File: src/rtl/lfsr_pkg.sv
// Shared types and helpers for the 8..11-bit Fibonacci LFSR and its period monitor.
// Sizes are selected by a 2-bit mode: n = 8 + mode.
package lfsr_pkg;

    localparam int unsigned MaxN = 11;
    localparam logic [MaxN-1:0] LfsrSeed = MaxN'(1);

    typedef enum logic [1:0] {
        StIdle,
        StSeed,
        StCount
    } mon_state_t;

    typedef enum logic [2:0] {
        ErrNone    = 3'd0,
        ErrSeed    = 3'd1,
        ErrLockup  = 3'd2,
        ErrRange   = 3'd3,
        ErrTimeout = 3'd4,
        ErrModeChg = 3'd5,
        ErrShort   = 3'd6
    } err_code_t;

    // Maximal sequence length 2^n-1 for the selected size.
    function automatic logic [MaxN:0] exp_period(input logic [1:0] mode);
        unique case (mode)
            2'b00:   return (MaxN+1)'(255);
            2'b01:   return (MaxN+1)'(511);
            2'b10:   return (MaxN+1)'(1023);
            default: return (MaxN+1)'(2047);
        endcase
    endfunction

    // Low n bits set; any LFSR state bit outside this mask is out of range.
    function automatic logic [MaxN-1:0] width_mask(input logic [1:0] mode);
        unique case (mode)
            2'b00:   return MaxN'(11'h0ff);
            2'b01:   return MaxN'(11'h1ff);
            2'b10:   return MaxN'(11'h3ff);
            default: return MaxN'(11'h7ff);
        endcase
    endfunction

endpackage

File: src/rtl/lfsr_period_monitor.sv
// Measures the LFSR period from seed back to seed and compares it with 2^n-1,
// reporting pass/fail with an error code and the number of counted steps.
module lfsr_period_monitor
    import lfsr_pkg::*;
#(
    parameter int unsigned MAX_N = 11,
    parameter int unsigned CNT_W = 12
) (
    input  logic             clk,
    input  logic             rst_n,
    input  logic             start,
    input  logic             stop,
    input  logic [1:0]       mode,
    input  logic [MAX_N-1:0] lfsr_in,
    output logic             busy,
    output logic             done,
    output logic             pass,
    output logic [2:0]       err_code,
    output logic [CNT_W-1:0] period
);

    mon_state_t       state_q, state_d;
    logic [1:0]       mode_q, mode_d;
    logic [CNT_W-1:0] cnt_q, cnt_d;
    logic             done_q, done_d;
    logic             pass_q, pass_d;
    err_code_t        err_q, err_d;
    logic [CNT_W-1:0] period_q, period_d;

    logic [MAX_N-1:0] mask_w;
    logic [MAX_N-1:0] seed_w;
    logic [CNT_W-1:0] exp_w;
    logic             end_run;
    err_code_t        end_err;

    assign mask_w = MAX_N'(width_mask(mode_q));
    assign seed_w = MAX_N'(LfsrSeed);
    assign exp_w  = CNT_W'(exp_period(mode_q));

    always_comb begin
        state_d  = state_q;
        mode_d   = mode_q;
        cnt_d    = cnt_q;
        done_d   = 1'b0;
        pass_d   = pass_q;
        err_d    = err_q;
        period_d = period_q;
        end_run  = 1'b0;
        end_err  = ErrNone;

        if (start && !stop) begin
            // Accepted in any state; an in-flight run is abandoned without a done pulse.
            state_d = StSeed;
            mode_d  = mode;
            cnt_d   = '0;
        end else begin
            unique case (state_q)
                StSeed: begin
                    if (mode != mode_q) begin
                        end_run = 1'b1;
                        end_err = ErrModeChg;
                    end else if (lfsr_in != seed_w) begin
                        end_run = 1'b1;
                        end_err = ErrSeed;
                    end else if (!stop) begin
                        state_d = StCount;
                        cnt_d   = CNT_W'(1);
                    end
                end
                StCount: begin
                    if (mode != mode_q) begin
                        end_run = 1'b1;
                        end_err = ErrModeChg;
                    end else if ((lfsr_in & ~mask_w) != '0) begin
                        end_run = 1'b1;
                        end_err = ErrRange;
                    end else if (lfsr_in == '0) begin
                        end_run = 1'b1;
                        end_err = ErrLockup;
                    end else if (lfsr_in == seed_w) begin
                        end_run = 1'b1;
                        end_err = (cnt_q == exp_w) ? ErrNone : ErrShort;
                    end else if (cnt_q == exp_w) begin
                        end_run = 1'b1;
                        end_err = ErrTimeout;
                    end else if (!stop) begin
                        // Paused cycles are not counted.
                        cnt_d = cnt_q + CNT_W'(1);
                    end
                end
                default: ;
            endcase

            if (end_run) begin
                state_d  = StIdle;
                done_d   = 1'b1;
                pass_d   = (end_err == ErrNone);
                err_d    = end_err;
                period_d = cnt_q;
            end
        end
    end

    always_ff @(posedge clk or negedge rst_n) begin
        if (!rst_n) begin
            state_q  <= StIdle;
            mode_q   <= 2'b00;
            cnt_q    <= '0;
            done_q   <= 1'b0;
            pass_q   <= 1'b0;
            err_q    <= ErrNone;
            period_q <= '0;
        end else begin
            state_q  <= state_d;
            mode_q   <= mode_d;
            cnt_q    <= cnt_d;
            done_q   <= done_d;
            pass_q   <= pass_d;
            err_q    <= err_d;
            period_q <= period_d;
        end
    end

    assign busy     = (state_q != StIdle);
    assign done     = done_q;
    assign pass     = pass_q;
    assign err_code = err_q;
    assign period   = period_q;

endmodule

File: config.mk
export PLATFORM = asap7
export DESIGN_NAME = lfsr_period_monitor
export DESIGN_NICKNAME = d
export VERILOG_FILES = /design/src/rtl/lfsr_pkg.sv /design/src/rtl/lfsr_period_monitor.sv
export SDC_FILE = /design/constraint.sdc
export NUM_CORES = 1
export LEC_CHECK = 0
export BUFFER_PORTS_ARGS = -buffer_cell BUFx2_ASAP7_75t_R
export CORE_MARGIN = 2.5
export CORE_UTILIZATION = 50
export CORNER = TC
export DETAILED_ROUTE_END_ITERATION = 8
export GPL_TIMING_DRIVEN = 0
export PLACE_DENSITY_LB_ADDON = 0.1
export SKIP_CTS_REPAIR_TIMING = 1
export SYNTH_ARGS = -nofsm -noshare
export SYNTH_HDL_FRONTEND = slang
export SYNTH_SLANG_ARGS = --single-unit
File: constraint.sdc
# times in ps, capacitances in fF
create_clock -name clk -period 370 [get_ports clk]
set_input_delay 0 -clock clk [delete_from_list [all_inputs] [get_ports clk]]
set_output_delay 0 -clock clk [all_outputs]
set_load 1 [all_outputs]
==> results of run 1 <==
[per-layer routing]
metal	up-vias	GRT usage	part of all wire	wire [um]
M7	-	0	0	0
M6	0	0	0	0
M5	0	0.01202	0.029	17
M4	19	0.02672	0.11	65
M3	113	0.08279	0.46	273
M2	1207	0.09760	0.40	239
M1	910	-	-	-
[cells by family after synthesis]
family	Yosys count	share of synthesized area
other	1	0.001416
AO/OA/AOI/OAI	56	0.2082
AND/OR/NAND/NOR	84	0.2568
XOR/XNOR	7	0.03636
flip-flops	33	0.4051
buffers and inverters	46	0.09207
[stage by stage]
stage,setup WS (ps),std cells,cell area [um2],util,total power [mW]
3_3_place_gp,7.303,349,36.39,0.6190,0.2092
5_1_grt,5.001,369,38.01,0.6466,0.2793
6_report,12.70,369,38.01,0.6466,0.2673
2_1_floorplan,31.90,259,32.28,-,0.1809
4_1_cts,2.470,356,37.00,0.6295,0.2670
3_5_place_dp,9.586,349,36.39,0.6190,0.2101
[worst register-to-register path, stage delays in order (launching register included)]
cell	delay, ps
DFFASRHQNx1	79
OR5x1	51
BUFx3	28
NOR3x1	22
OA211x2	33
NOR3x1	22
OR2x6	34
INVx5	10
BUFx12f	19
BUFx12f	22
OA21x2	22
[cells in the final DEF (no fill, tap or decap), drive strengths merged, types with 8 or more instances in the layout]
master,n
AND3,9
AO32,10
BUF,65
DFFASRHQN,33
INV,35
NAND2,19
NOR2,8
OA21,24
OR2,9
OR3,19
TIEHI,33
[registers in the layout, indices dropped and copies added (netlist names)]
register and count:
cnt_q 12, done 1, err_code 3, mode_q 2
pass 1, period 12, state_q 2
[worst min-delay path by stage]
| stage | from | endpoint | slack (ps) | depth (start not counted) |
|---|---|---|---|---|
| global route | lfsr_in[0] | err_code[1] | 1 | 4 |
| global placement | rst_n | done | 30 | 1 |
| CTS | start | state_q[0] | -30 | 2 |
| detailed placement | rst_n | period[10] | 29 | 1 |
| finish | rst_n | done | 0.7 | 3 |
| floorplan | rst_n | cnt_q[0] | -21 | 0 |
[power by group through the flow]
stage / logic, mW / clock network, mW / registers, mW
global route: 0.111 / 0.0624 / 0.106
global placement: 0.101 / 0 / 0.108
detailed placement: 0.102 / 0 / 0.108
CTS: 0.102 / 0.0591 / 0.105
floorplan: 0.0739 / 0 / 0.107
finish: 0.104 / 0.0583 / 0.105
[final cells by class]
class,instances,share of cell area
repair buffers,47,0.09129
inverters,35,0.04181
plain buffers,11,0.03337
flip-flops and latches,33,0.3291
clock buffers,7,0.01611
tie cells,33,0.03797
well taps,56,0.04296
multi-input cells,147,0.4074
==> flow_summary.toml, run 1 <==
[finish]
area_growth_pct = 23.09
fill_cells = 343
drive_gt1_frac = 0.3834
regArea_um2 = 12.51
layout.nets = 330
antennaDiodeCount = 0
multi_input_area_um2 = 15.48

[power_and_ir_drop]
pwr-share-clk = 0.218
ir_drop_uv = 1522
power_switching_mw = 0.09064
power_frac_comb = 0.390
power_leakage_nw = 26.65
switching_share = 0.3391
internal-power_mw = 0.1766
powerDensity_nw_per_um2 = 7032
seqPwrFrac = 0.392

[detailed_routing]
drc = 0
wl_um = 595
drt-initial-drc-count = 49
vias_per_cell = 6.095
first_pass_iters = 4
routedWlPerCell_um = 1.612
vias = 2249
antenna_left = 0

[cts]
cts_tree = "built"
htreeDepth = 2
root_buffer = "BUFx2"
path_clk_slew_ps = 29
cts_num_sinks = 33
clock_latency_ps = 50
clockBufferDepth = 2
cts_buffers = 5

[sta]
slew_viol_final = 0
setup_viol = 0
period_needed_ps = 357.3
finalCritPeriodShare = 0.9657
worst_pin_slew_ps = 143.8
rsz0062_at_grt = "false"
max_freq_ghz = 2.799
skew_ps = 4.578
whs_ps = 0.6573
fin_setup_tns_ps = 0
relSlewSlack = 0.5505
finalHoldViolCount = 0

[worst_setup_path]
reg2regPathDepth = 10
cp_top_family = "simple AND/OR/NAND/NOR gates"
critPathMaxFanout = 10
r2r_end = "period[10]"
rr_startpoint = "cnt_q[2]"
critPathMaxStageDelay_ps = 79
crit_buf_inv = 4
regToRegSetupSlack_ps = 13
crit_path_start_kind = "flop"
crit_path_end = "period[10]"
worst-setup-path-type = "reg -> reg"
cp-end-kind = "flop"
arrival_ps = 391
critical_path_required_ps = 404
crit_cells = 10
crit_start = "cnt_q[2]"
crit_path_cell_trace = "OR5x1 > BUFx3 > NOR3x1 > OA211x2 > NOR3x1 > OR2x6 > INVx5 > BUFx12f > BUFx12f > OA21x2"
crit_slowest_cell = "DFFASRHQNx1"

[placed_design]
numPortBuffers = 34
gp_congestion = 0.5150
dp_hpwl_um = 467.8

[grt]
grt_max_degree = 34
grt_pass1_wl_um = 984
overflow = 0
grt_pass1_vias = 2069
grt_usage = 0.04478

[flow_run]
max_cap_viol_count = 0

[synth]
yosysSeqAreaShare = 0.4051
syn_inst = 227
yosysTopAreaCell = "DFFASRHQNx1"
yosys-top-cells-count = "INVx1 (34), DFFASRHQNx1 (33), OA21x2 (24)"
yosysMostFrequentCell = "INVx1"
async_reset_ff_frac = 1.000
ys_ff_latch = 33
netlist.area_leader.share = 0.4051
avgSynthCellArea_um2 = 0.1360
synth_ff_type = "DFFASRHQNx1"
synth_top_cells_by_area = "DFFASRHQNx1 (41%), OA21x2 (7.9%), NAND2x1 (5.4%), OR3x1 (5.4%), INVx1 (4.8%)"
ys_warn_count = 1
synth_area_um2 = 30.88
synth_cell_types = 32

[floorplan]
coreArea_um2 = 58.79
fp.dieW_um = 12.86
die_area_um2 = 165.3
io_pins = 35
fp.dieH_um = 12.86
core.rowCount = 28
start_util = 0.5253

[min_path]
min_path_type = "in -> async"

[status]
outcome = "finished, final reports clean"
Note: power is estimated with default switching activity, not from simulation.
==> run 2: changes to the inputs <==
PLACE_DENSITY = 0.75   (was not set)
PLACE_DENSITY_LB_ADDON = not set   (was 0.1)
clock period = 330 ps   (was 370 ps; I/O delays follow)
==> flow_summary.toml, run 2 (same netlist as run 1, synthesis figures left out) <==
[detailed_routing]
routedWlPerCell_um = 1.671
antenna_left = 0
vias = 2382
drc = 0
wl_um = 645
first_pass_iters = 3
drt-initial-drc-count = 61
vias_per_cell = 6.171

[worst_setup_path]
r2r_end = "period[8]"
critical_path_required_ps = 364
crit_slowest_cell = "DFFASRHQNx1"
arrival_ps = 378
crit_path_cell_trace = "OR5x1 > BUFx6f > NOR3x2 > OA211x2 > NOR3x1 > OR2x6 > INVx6 > BUFx12f > BUFx12f > OA21x2"
cp-end-kind = "flop"
rr_startpoint = "cnt_q[0]"
crit_path_start_kind = "flop"
critPathMaxFanout = 6
crit_path_frequent_cell = "BUFx12f"
worst-setup-path-type = "reg -> reg"
regToRegSetupSlack_ps = -13
reg2regPathDepth = 10
critPathMaxStageDelay_ps = 81

[sta]
finalHoldViolCount = 3
slew_viol_final = 0
rsz0062_at_grt = "true"
period_needed_ps = 343.1
setup_viol = 16
finalCritPeriodShare = 1.040
whs_ps = -1.172
setup_ws_ps = -13.10
max_freq_ghz = 2.915
worst_pin_slew_ps = 152.6
relSlewSlack = 0.5232
skew_ps = 4.769

[finish]
regArea_um2 = 12.51
area_growth_pct = 30.12
drive_gt1_frac = 0.4182
antennaDiodeCount = 0
multi_input_area_um2 = 15.62
layout.nets = 348
final_cells = 386
final_common_cell = "BUFx2"
finish.instance_area_um2 = 40.18
fill_cells = 349
final_cell_mix = "BUFx2 (52), INVx1 (34), DFFASRHQNx1 (33), TIEHIx1 (33), OA21x2 (24)"

[power_and_ir_drop]
powerDensity_nw_per_um2 = 7810
power_switching_mw = 0.1056
pwr-share-clk = 0.208
switching_share = 0.3364
ir_drop_uv = 1735
power_leakage_nw = 30.43
power_frac_comb = 0.416
internal-power_mw = 0.2082
seqPwrFrac = 0.375
p_total_mw = 0.3138

[grt]
grt_pass1_wl_um = 1005
grt_usage = 0.04574
grt_max_degree = 34
overflow = 0
grt_pass1_vias = 2097

[flow_run]
max_cap_viol_count = 0

[placed_design]
pre_cts_slack_ps = -21.42
dp_hpwl_um = 470.7
numPortBuffers = 34
place_area_um2 = 36.60
gp_congestion = 0.5181
placed_cells = 349

[floorplan]
die_area_um2 = 165.3
io_pins = 35
coreArea_um2 = 58.79
fp.dieW_um = 12.86
start_util = 0.5253
fp.dieH_um = 12.86
core.rowCount = 28

[cts]
clock_latency_ps = 51
cts_buffers = 5
cts_tree = "built"
clockBufferDepth = 2
htreeDepth = 2
cts_num_sinks = 33
root_buffer = "BUFx2"
path_clk_slew_ps = 29

[status]
outcome = "finished with violations"
violations = "hold timing, setup timing"

[min_path]
min_path_type = "in -> async"
==> run 2: cell count changes in the layout (fill, tap and decap cells not counted) <==
cell	change
BUFx3	+14
BUFx10	+1
BUFx12f	+1
INVx5	-1
BUFx6f	+5
BUFx2	-3
BUFx8	-1
INVx6	+1
NOR3x2	+1
NOR3x1	-1
==> run 2: area by class of cell <==
class	count	share of cell area
tap	56	0.04064
buffer	11	0.03737
multi-input combinational	147	0.3886
clock buffer	6	0.01415
inverter	35	0.03991
sequential	33	0.3113
tie	33	0.03592
timing repair buffer	65	0.1321
==> run 2: stage by stage <==
stage               setup TNS, ps  hold slack [ps]    util
floorplan                       0           -21.16       -
global placement           -227.9            30.33  0.6225
detailed placement         -263.6            29.97  0.6225
CTS                        -351.5           -30.32  0.6322
global route               -227.5          0.07967  0.6835
finish                     -137.1           -1.172  0.6835
==> run 2: worst max-delay path, delay by kind of cell (launching register included) <==
kind                   cells  cell delay [ps]
AO/OA/AOI/OAI              2               51
buffers and inverters      4               71
flip-flops                 1               81
AND/OR/NAND/NOR            4              119
==> run 2: power groups by stage <==
stage                     sequential [mW]  clock (mW)  combinational [mW]
after floorplan                     0.120           0              0.0830
after global placement              0.121           0               0.114
after detailed placement            0.121           0               0.115
after CTS                           0.118      0.0663               0.115
after global routing                0.119      0.0690               0.139
final                               0.118      0.0654               0.131
==> run 2: worst max-delay path by stage <==
stage	startpoint	end	slack (ps)
2_1_floorplan	cnt_q[0]	period[8]	1
3_3_place_gp	cnt_q[0]	period[3]	-19
3_5_place_dp	cnt_q[0]	err_code[2]	-21
4_1_cts	cnt_q[0]	period[4]	-26
5_1_grt	cnt_q[0]	period[8]	-19
6_report	cnt_q[0]	period[8]	-13
==> run 2: per-layer routing <==
layer	part of all wire	vias to the layer above	global-route usage	routed length (um)
M2	0.37	1290	0.09949	237
M5	0.017	0	0.01030	11
M3	0.49	130	0.08698	319
M7	0	-	0	0
M1	-	944	-	-
M6	0	0	0	0
M4	0.12	18	0.02624	76
==> run 3: changes to the inputs <==
REMOVE_ABC_BUFFERS = 1   (was not set)
==> flow_summary.toml, run 3 (same netlist as run 1, synthesis figures left out) <==
[grt]
m2_usage = 0.08807
busiest_layer = "M2"
use_m3 = 0.07932
grt_pass1_vias = 1923
grt_pass1_wl_um = 923
grt_max_degree = 34
grtUsagem4 = 0.02407
grt_usage = 0.04199
overflow = 0

[cts]
cts_tree = "built"
cts_num_sinks = 33
htreeDepth = 2
clockBufferDepth = 2
root_buffer = "BUFx2"
cts_buffers = 5
clock_latency_ps = 51
path_clk_slew_ps = 31

[worst_setup_path]
crit_path_cell_trace = "BUFx3 > XNOR2x2 > AND4x1 > OA211x2 > NOR3x1 > OR2x6 > INVx11 > OA211x2 > AO31x2"
cp-end-kind = "flop"
critPathMaxFanout = 6
crit_path_frequent_cell = "OA211x2"
critPathMaxStageDelay_ps = 82
crit_path_start_kind = "flop"
critical_path_required_ps = 365
regToRegSetupSlack_ps = -8
reg2regPathDepth = 9
rr_startpoint = "mode_q[0]"
worst-setup-path-type = "reg -> reg"
r2r_end = "pass"
crit_slowest_cell = "DFFASRHQNx1"
arrival_ps = 373

[detailed_routing]
wl_um = 617
routedWlPerCell_um = 1.590
wl_m4_um = 72
drc = 0
first_pass_iters = 4
drt-initial-drc-count = 81
vias_per_cell = 6.023
vias = 2337
antenna_left = 0
m3WireLength_um = 304
drt-m2-wl_um = 224

[power_and_ir_drop]
switching_share = 0.3230
ir_drop_uv = 1829
p_total_mw = 0.3309
powerDensity_nw_per_um2 = 8299
power_switching_mw = 0.1069
pwr-share-clk = 0.263
seqPwrFrac = 0.358
internal-power_mw = 0.2240
power_frac_comb = 0.379
power_leakage_nw = 29.49

[placed_design]
pre_cts_slack_ps = -53.87
placed_cells = 338
numPortBuffers = 34
place_area_um2 = 35.14
gp_congestion = 0.5083
dp_hpwl_um = 423.9

[flow_run]
max_cap_viol_count = 0

[finish]
finish.instance_area_um2 = 39.88
final_cell_mix = "BUFx2 (50), INVx1 (34), DFFASRHQNx1 (33), TIEHIx1 (33), BUFx3 (27)"
layout.nets = 348
utilization = 0.6783
final_common_cell = "BUFx2"
final_cells = 388
fill_cells = 323
drive_gt1_frac = 0.4247
multi_input_area_um2 = 15.56
regArea_um2 = 12.51
antennaDiodeCount = 0
area_growth_pct = 29.13

[sta]
slew_viol_final = 0
finalCritPeriodShare = 1.024
max_freq_ghz = 2.960
period_needed_ps = 337.8
worst_pin_slew_ps = 141.6
setup_ws_ps = -7.792
relSlewSlack = 0.5574
rsz0062_at_grt = "true"
finalHoldViolCount = 3
skew_ps = 4.503
whs_ps = -1.923
setup_viol = 10

[status]
outcome = "finished with violations"
violations = "hold timing, setup timing"

[floorplan]
fp.dieW_um = 12.86
fp.dieH_um = 12.86
io_pins = 35
core.rowCount = 28
start_util = 0.5253
die_area_um2 = 165.3
coreArea_um2 = 58.79

[min_path]
min_path_type = "in -> async"
==> run 3: cell types whose count changed in the layout (fill, tap and decap cells not counted), sizes merged <==
cell	change
BUF	+1
INV	+1
==> run 3: worst max-delay path by stage <==
stage | from | endpoint | slack [ps] | cells past startpoint
2_1_floorplan | mode_q[0] | err_code[0] | -28 | 8
4_1_cts | cnt_q[0] | pass | -56 | 8
6_report | mode_q[0] | pass | -8 | 9
5_1_grt | mode_q[0] | err_code[0] | -14 | 8
3_5_place_dp | cnt_q[0] | err_code[0] | -54 | 8
3_3_place_gp | cnt_q[0] | err_code[0] | -55 | 8
==> run 3: worst max-delay path, delay by kind of cell (launching register included) <==
family                    cells  cell delay, ps
xor gates and xnor gates      1              28
DFF                           1              82
AOI/OAI and AO/OA             3              83
buffers and inverters         2              40
and+or+nand+nor               3              87
==> run 3: metal layers <==
metal / part of all wire / vias up
M5: 0.024 / 0
M7: 0 / -
M3: 0.49 / 106
M2: 0.36 / 1269
M4: 0.12 / 15
M6: 0 / 0
M1: - / 947
==> run 3: final cells by class <==
class,count,area share
inverter,35,0.04205
timing repair inverter,1,0.002925
clock buffer,8,0.02303
multi-input combinational,147,0.3901
tie,33,0.03620
sequential,33,0.3137
timing repair buffer,75,0.1510
tap,56,0.04095
==> run 3: per-stage QoR <==
step | TNS, ps | hold WS (ps)
after floorplan | -131.0 | -21.16
after global placement | -1035 | 28.95
after detailed placement | -1003 | 29.35
after CTS | -1158 | -32.20
after global routing | -156.0 | 2.456
final | -25.42 | -1.923
==> run 3: power groups by stage <==
stage	clock network (mW)	logic [mW]	registers [mW]
floorplan	0	0.0722	0.122
global placement	0	0.102	0.123
detailed placement	0	0.103	0.123
CTS	0.0884	0.103	0.120
global route	0.0919	0.133	0.119
finish	0.0872	0.125	0.118
